--- src/rtl/mem_port_arbiter.sv ---
// Two-port (fetch I / load-store D) arbiter in front of one fixed-latency memory.
// Define ARB_ROUND_ROBIN_EN for fair round robin; default is fixed priority D over I.
module mem_port_arbiter #(
  parameter int unsigned ADDR_W  = 32,
  parameter int unsigned DATA_W  = 32,
  parameter int unsigned MEM_LAT = 2
) (
  input  logic                clock,
  input  logic                reset,
  input  logic                i_req,
  input  logic [ADDR_W-1:0]   i_addr,
  output logic                i_gnt,
  output logic                i_rvalid,
  output logic [DATA_W-1:0]   i_rdata,
  input  logic                d_req,
  input  logic                d_we,
  input  logic [ADDR_W-1:0]   d_addr,
  input  logic [DATA_W-1:0]   d_wdata,
  input  logic [DATA_W/8-1:0] d_wstrb,
  output logic                d_gnt,
  output logic                d_rvalid,
  output logic [DATA_W-1:0]   d_rdata,
  output logic                m_en,
  output logic                m_we,
  output logic [ADDR_W-1:0]   m_addr,
  output logic [DATA_W-1:0]   m_wdata,
  output logic [DATA_W/8-1:0] m_wstrb,
  input  logic [DATA_W-1:0]   m_rdata,
  output logic                busy
);

  localparam int unsigned CNT_W = (MEM_LAT > 1) ? $clog2(MEM_LAT) : 1;

  typedef enum logic {
    S_IDLE,
    S_WAIT
  } state_t;

  state_t              r_state;
  state_t              w_state_nxt;
  logic [CNT_W-1:0]    r_cnt;
  logic                r_owner_d;
  logic                r_owner_we;
  logic                r_i_rvalid;
  logic                r_d_rvalid;
  logic [DATA_W-1:0]   r_i_rdata;
  logic [DATA_W-1:0]   r_d_rdata;
  logic                w_issue;
  logic                w_grant_d;
  logic                w_done;

  // Gating with reset keeps grants and strobes quiet while reset is held.
  assign w_issue = reset && (r_state == S_IDLE) && (i_req || d_req);
  assign w_done  = (r_state == S_WAIT) && (r_cnt == '0);

`ifdef ARB_ROUND_ROBIN_EN
  logic r_last_d;

  always_ff @(posedge clock or negedge reset) begin
    if (!reset) begin
      r_last_d <= 1'b1;
    end else if (w_issue) begin
      r_last_d <= w_grant_d;
    end
  end

  always_comb begin
    w_grant_d = d_req;
    if (d_req && i_req) begin
      w_grant_d = ~r_last_d;
    end
  end
`else
  always_comb begin
    w_grant_d = d_req;
  end
`endif

  always_ff @(posedge clock or negedge reset) begin
    if (!reset) begin
      r_state <= S_IDLE;
    end else begin
      r_state <= w_state_nxt;
    end
  end

  always_comb begin
    w_state_nxt = r_state;
    case (r_state)
      S_IDLE:  if (w_issue) w_state_nxt = S_WAIT;
      S_WAIT:  if (w_done)  w_state_nxt = S_IDLE;
      default: w_state_nxt = S_IDLE;
    endcase
  end

  always_comb begin
    i_gnt   = 1'b0;
    d_gnt   = 1'b0;
    m_en    = 1'b0;
    m_we    = 1'b0;
    m_addr  = '0;
    m_wdata = '0;
    m_wstrb = '0;
    busy    = (r_state == S_WAIT);
    if (w_issue) begin
      m_en = 1'b1;
      if (w_grant_d) begin
        d_gnt   = 1'b1;
        m_addr  = d_addr;
        m_we    = d_we;
        m_wdata = d_wdata;
        m_wstrb = d_wstrb;
      end else begin
        i_gnt   = 1'b1;
        m_addr  = i_addr;
      end
    end
  end

  always_ff @(posedge clock or negedge reset) begin
    if (!reset) begin
      r_cnt      <= '0;
      r_owner_d  <= 1'b1;
      r_owner_we <= 1'b0;
      r_i_rvalid <= 1'b0;
      r_d_rvalid <= 1'b0;
      r_i_rdata  <= '0;
      r_d_rdata  <= '0;
    end else begin
      r_i_rvalid <= w_done && !r_owner_d;
      r_d_rvalid <= w_done &&  r_owner_d;
      if (w_issue) begin
        r_cnt      <= CNT_W'(MEM_LAT - 1);
        r_owner_d  <= w_grant_d;
        r_owner_we <= w_grant_d && d_we;
      end else if (r_state == S_WAIT && r_cnt != '0) begin
        r_cnt <= r_cnt - 1'b1;
      end
      if (w_done && !r_owner_d) begin
        r_i_rdata <= m_rdata;
      end
      // Stores only acknowledge; the last load data stays visible on d_rdata.
      if (w_done && r_owner_d && !r_owner_we) begin
        r_d_rdata <= m_rdata;
      end
    end
  end

  assign i_rvalid = r_i_rvalid;
  assign d_rvalid = r_d_rvalid;
  assign i_rdata  = r_i_rdata;
  assign d_rdata  = r_d_rdata;

endmodule
--- config.mk ---
export PLATFORM = ihp-sg13g2
export DESIGN_NAME = mem_port_arbiter
export DESIGN_NICKNAME = d
export VERILOG_FILES = /design/src/rtl/mem_port_arbiter.sv
export SDC_FILE = /design/constraint.sdc
export NUM_CORES = 1
export LEC_CHECK = 0
export BUFFER_PORTS_ARGS = -buffer_cell sg13g2_buf_4
export CORE_MARGIN = 20
export CORE_UTILIZATION = 37
export DETAILED_ROUTE_END_ITERATION = 16
export PLACE_DENSITY = 0.84
export SYNTH_ARGS = -nofsm -noshare
export SYNTH_HDL_FRONTEND = slang
export SYNTH_SLANG_ARGS = --single-unit
--- constraint.sdc ---
create_clock -name clock -period 0.84 [get_ports clock]
set_input_delay 0.168 -clock clock [delete_from_list [all_inputs] [get_ports clock]]
set_output_delay 0.168 -clock clock [all_outputs]
set_load 0.1 [all_outputs]
==> impl_metrics.csv <==
group,metric,value,unit
layout,diodes,0,
grt,grt_overflow,0,
sta,worst_pin_slew,307,ps
setup_path,setup.worst_path.end_class,"output port",
setup_path,crit_family,"buffers and inverters",
route,drt_first_pass_iters,4,
grt,grt_use_total,12.3,%
sta,fin_hold_ws,34.9,ps
status,status,"finished with violations",
sta,drv_fanout,1,
clocking,cts.clk_slew.worst_paths,40,ps
sta,drv_slew,0,
clocking,cts-buffers-inserted,17,
setup_path,cp_max_fo,7,
layout,finalNetCount,855,
die,taps,0,
layout,drive_gt1_share,67.9,%
place,gp_congestion,0.647,
status,violations,"fanout limit, setup timing",
route,wl_metal2,18100,µm
route,routedWlPerCell,48.3,µm
synth,synth.cell_area,0.00639,mm²
layout,regArea,0.00355,mm²
setup_path,start_kind,"register",
sta,tns,-60060,ps
die,initial_core_util,38.0,%
synth,synth_top_area_share,53.6,%
worst_hold_path,hold_path.class,"in -> reg",
clocking,cts_max_level,4,
synth,synth_most_common_cell,"dfrbpq_1",
place,dp_hpwl,18900,µm
grt,grt_pass1_wl,37600,µm
setup_path,worstPathCellList,"buf_8 -> nand2b_2 -> buf_8 -> buf_1 -> nor3_2 -> buf_8",
sta,slew-limit-headroom,87.7,%
pwr,leakage,382,nW
layout,syn_to_final_growth,142,%
synth,synth_cell_types,21,
route,initialDrtViolationCount,453,
synth,syn-num-nets,452,
route,dr_wl_metal4,2140,µm
route,ant_nets,0,
synth,synth_seq_cells,70,
sta,setup_ws,-571,ps
synth,ys_top_cells_by_count,"dfrbpq_1, mux2_1, and2_1, nor2_1, nor2b_1",
route,wl_metal3,15000,µm
layout,fillCellCount,307,
route,vias_per_cell,6.24,
synth,ys_warn_count,1,
pwr,cellPowerDensity,1940,mW/mm²
setup_path,cp_slowest_cell,"dfrbpq_2",
setup_path,crit_top_cell,"buf_8",
layout,final_util,92.1,%
die,fp.coreArea,0.0168,mm²
layout,multi_input_area,0.00274,mm²
setup_path,slowest_delay,210,ps
clocking,clkLatencyLatePin,340,ps
synth,syn_inst,315,
setup_path,crit_type,"reg -> out",
setup_path,critPathBufInv,4,
setup_path,cp_data_required_time,670,ps
place,pre_cts_slack,-417,ps
clocking,cts_root_buf,"buf_4",
synth,synth_area_leaders,"dfrbpq_1, mux2_1, a22oi_1, and2_1, nor2b_1",
die,die_h,171,µm
grt,grt_pass1_vias,4219,
die,num_rows,34,
clocking,cts_max_path_buffers,2,
job,cap_violations,0,
sta,grt_setup_unrepaired,"true",
synth,ys.flop_type,"dfrbpq_1",
setup_path,cp.arrival,1240,ps
die,ioPinCount,276,
route,drc,0,
sta,fmax,709,MHz
sta,finalSetupViolCount,179,
die,dieArea,0.0294,mm²
route,vias,4560,
pwr,ir_drop,0.0205,V
grt,grt_max_degree,17,
clocking,clock_sinks,70,
synth,synth.avg_cell_area,20.3,µm²
synth,synth_seq_area_share,53.6,%
synth,synth_top_area_cell,"dfrbpq_1",
sta,period_share,168,%
clocking,tritoncts,"done",
sta,hold_violations,0,
sta,layout_min_cycle_time,1410,ps
place,io_buffers,275,
die,die_x,171,µm
grt,antenna_found_initial,0,
sta,clock-skew-final,7.68,ps
route,wl,35300,µm
cells in the final DEF (no fill, tap or decap), drive strengths merged:
cell type,n
buf,428
dfrbpq,70
mux2,64
and2,37
nor2,36
nor2b,33
a22oi,32
inv,13
dlygate4sd3,6
nand2b,3
o21ai,2
a21oi,2
nor3,1
nand3,1
a21o,1
and3,1
or3,1
timing repair:
item | CTS | global route
cloned | 0 | 0
endpoints found under the hold margin | 0 | 8
hold buffers | 0 | 6
endpoints found under the setup margin | 231 | 234
resized for setup | 236 | 114
pin swaps | 12 | 13
setup buffers | 16 | 49
stage by stage:
stage                     instance area (µm²)  std cells  total power, mW
after global placement                  11000        638             19.4
after global routing                    15500        731             30.5
after CTS                               13600        686             25.2
final                                   15500        731             30.1
after floorplan                          6690        315             16.1
after detailed placement                11000        638             19.6
sequential cells by signal, indices dropped and copies added (netlist names):
signal	count
d_rdata	32
i_rdata	32
busy	1
d_rvalid	1
i_rvalid	1
r_cnt	1
r_owner_d	1
r_owner_we	1
area by class of cell:
| cell class | count | share of cell area [%] |
|---|---|---|
| inverter | 3 | 0.140 |
| multi-input combinational | 214 | 17.7 |
| clock buffer | 22 | 2.76 |
| timing repair buffer | 412 | 56.2 |
| clock inverter | 10 | 0.351 |
| sequential | 70 | 22.9 |
where the power goes:
group | switching (mW) | internal, mW
sequential | 1.60 | 7.07
clock | 1.22 | 1.54
combinational | 9.59 | 9.03
path summary, 6_finish.rpt:
| kind | startpoint | end | slack (ps) | depth (start not counted) |
|---|---|---|---|---|
| setup reg to reg | busy$_DFF_PN0_ | d_rdata[13]$_DFFE_PN0P_ | -410 | 8 |
| hold / removal | m_rdata[17] | i_rdata[17]$_DFFE_PN0P_ | 30 | 2 |
| min in group asynchronous | reset | i_rdata[13]$_DFFE_PN0P_ | 290 | 2 |
| setup / recovery | busy$_DFF_PN0_ | i_gnt | -570 | 6 |
| max in group asynchronous | reset | d_rdata[14]$_DFFE_PN0P_ | -80 | 5 |
| hold reg to reg | r_owner_d$_DFFE_PN1P_ | d_rvalid$_DFF_PN0_ | 340 | 1 |
layer usage:
metal	part of all wire (%)	track usage (%)	up-vias
Metal5	0.071	0	-
Metal4	6.1	0.834	2
Metal3	43	17.8	221
Metal2	51	32.3	2388
Metal1	-	-	1949
cell families after synthesis:
| family | Yosys count | synth area share (%) |
|---|---|---|
| AND/OR/NAND/NOR | 113 | 15.1 |
| buffers and inverters | 31 | 6.81 |
| AO/OA/AOI/OAI | 37 | 6.20 |
| flip-flops | 70 | 53.6 |
| multiplexers | 64 | 18.2 |
(Power assumes the default switching activity.)
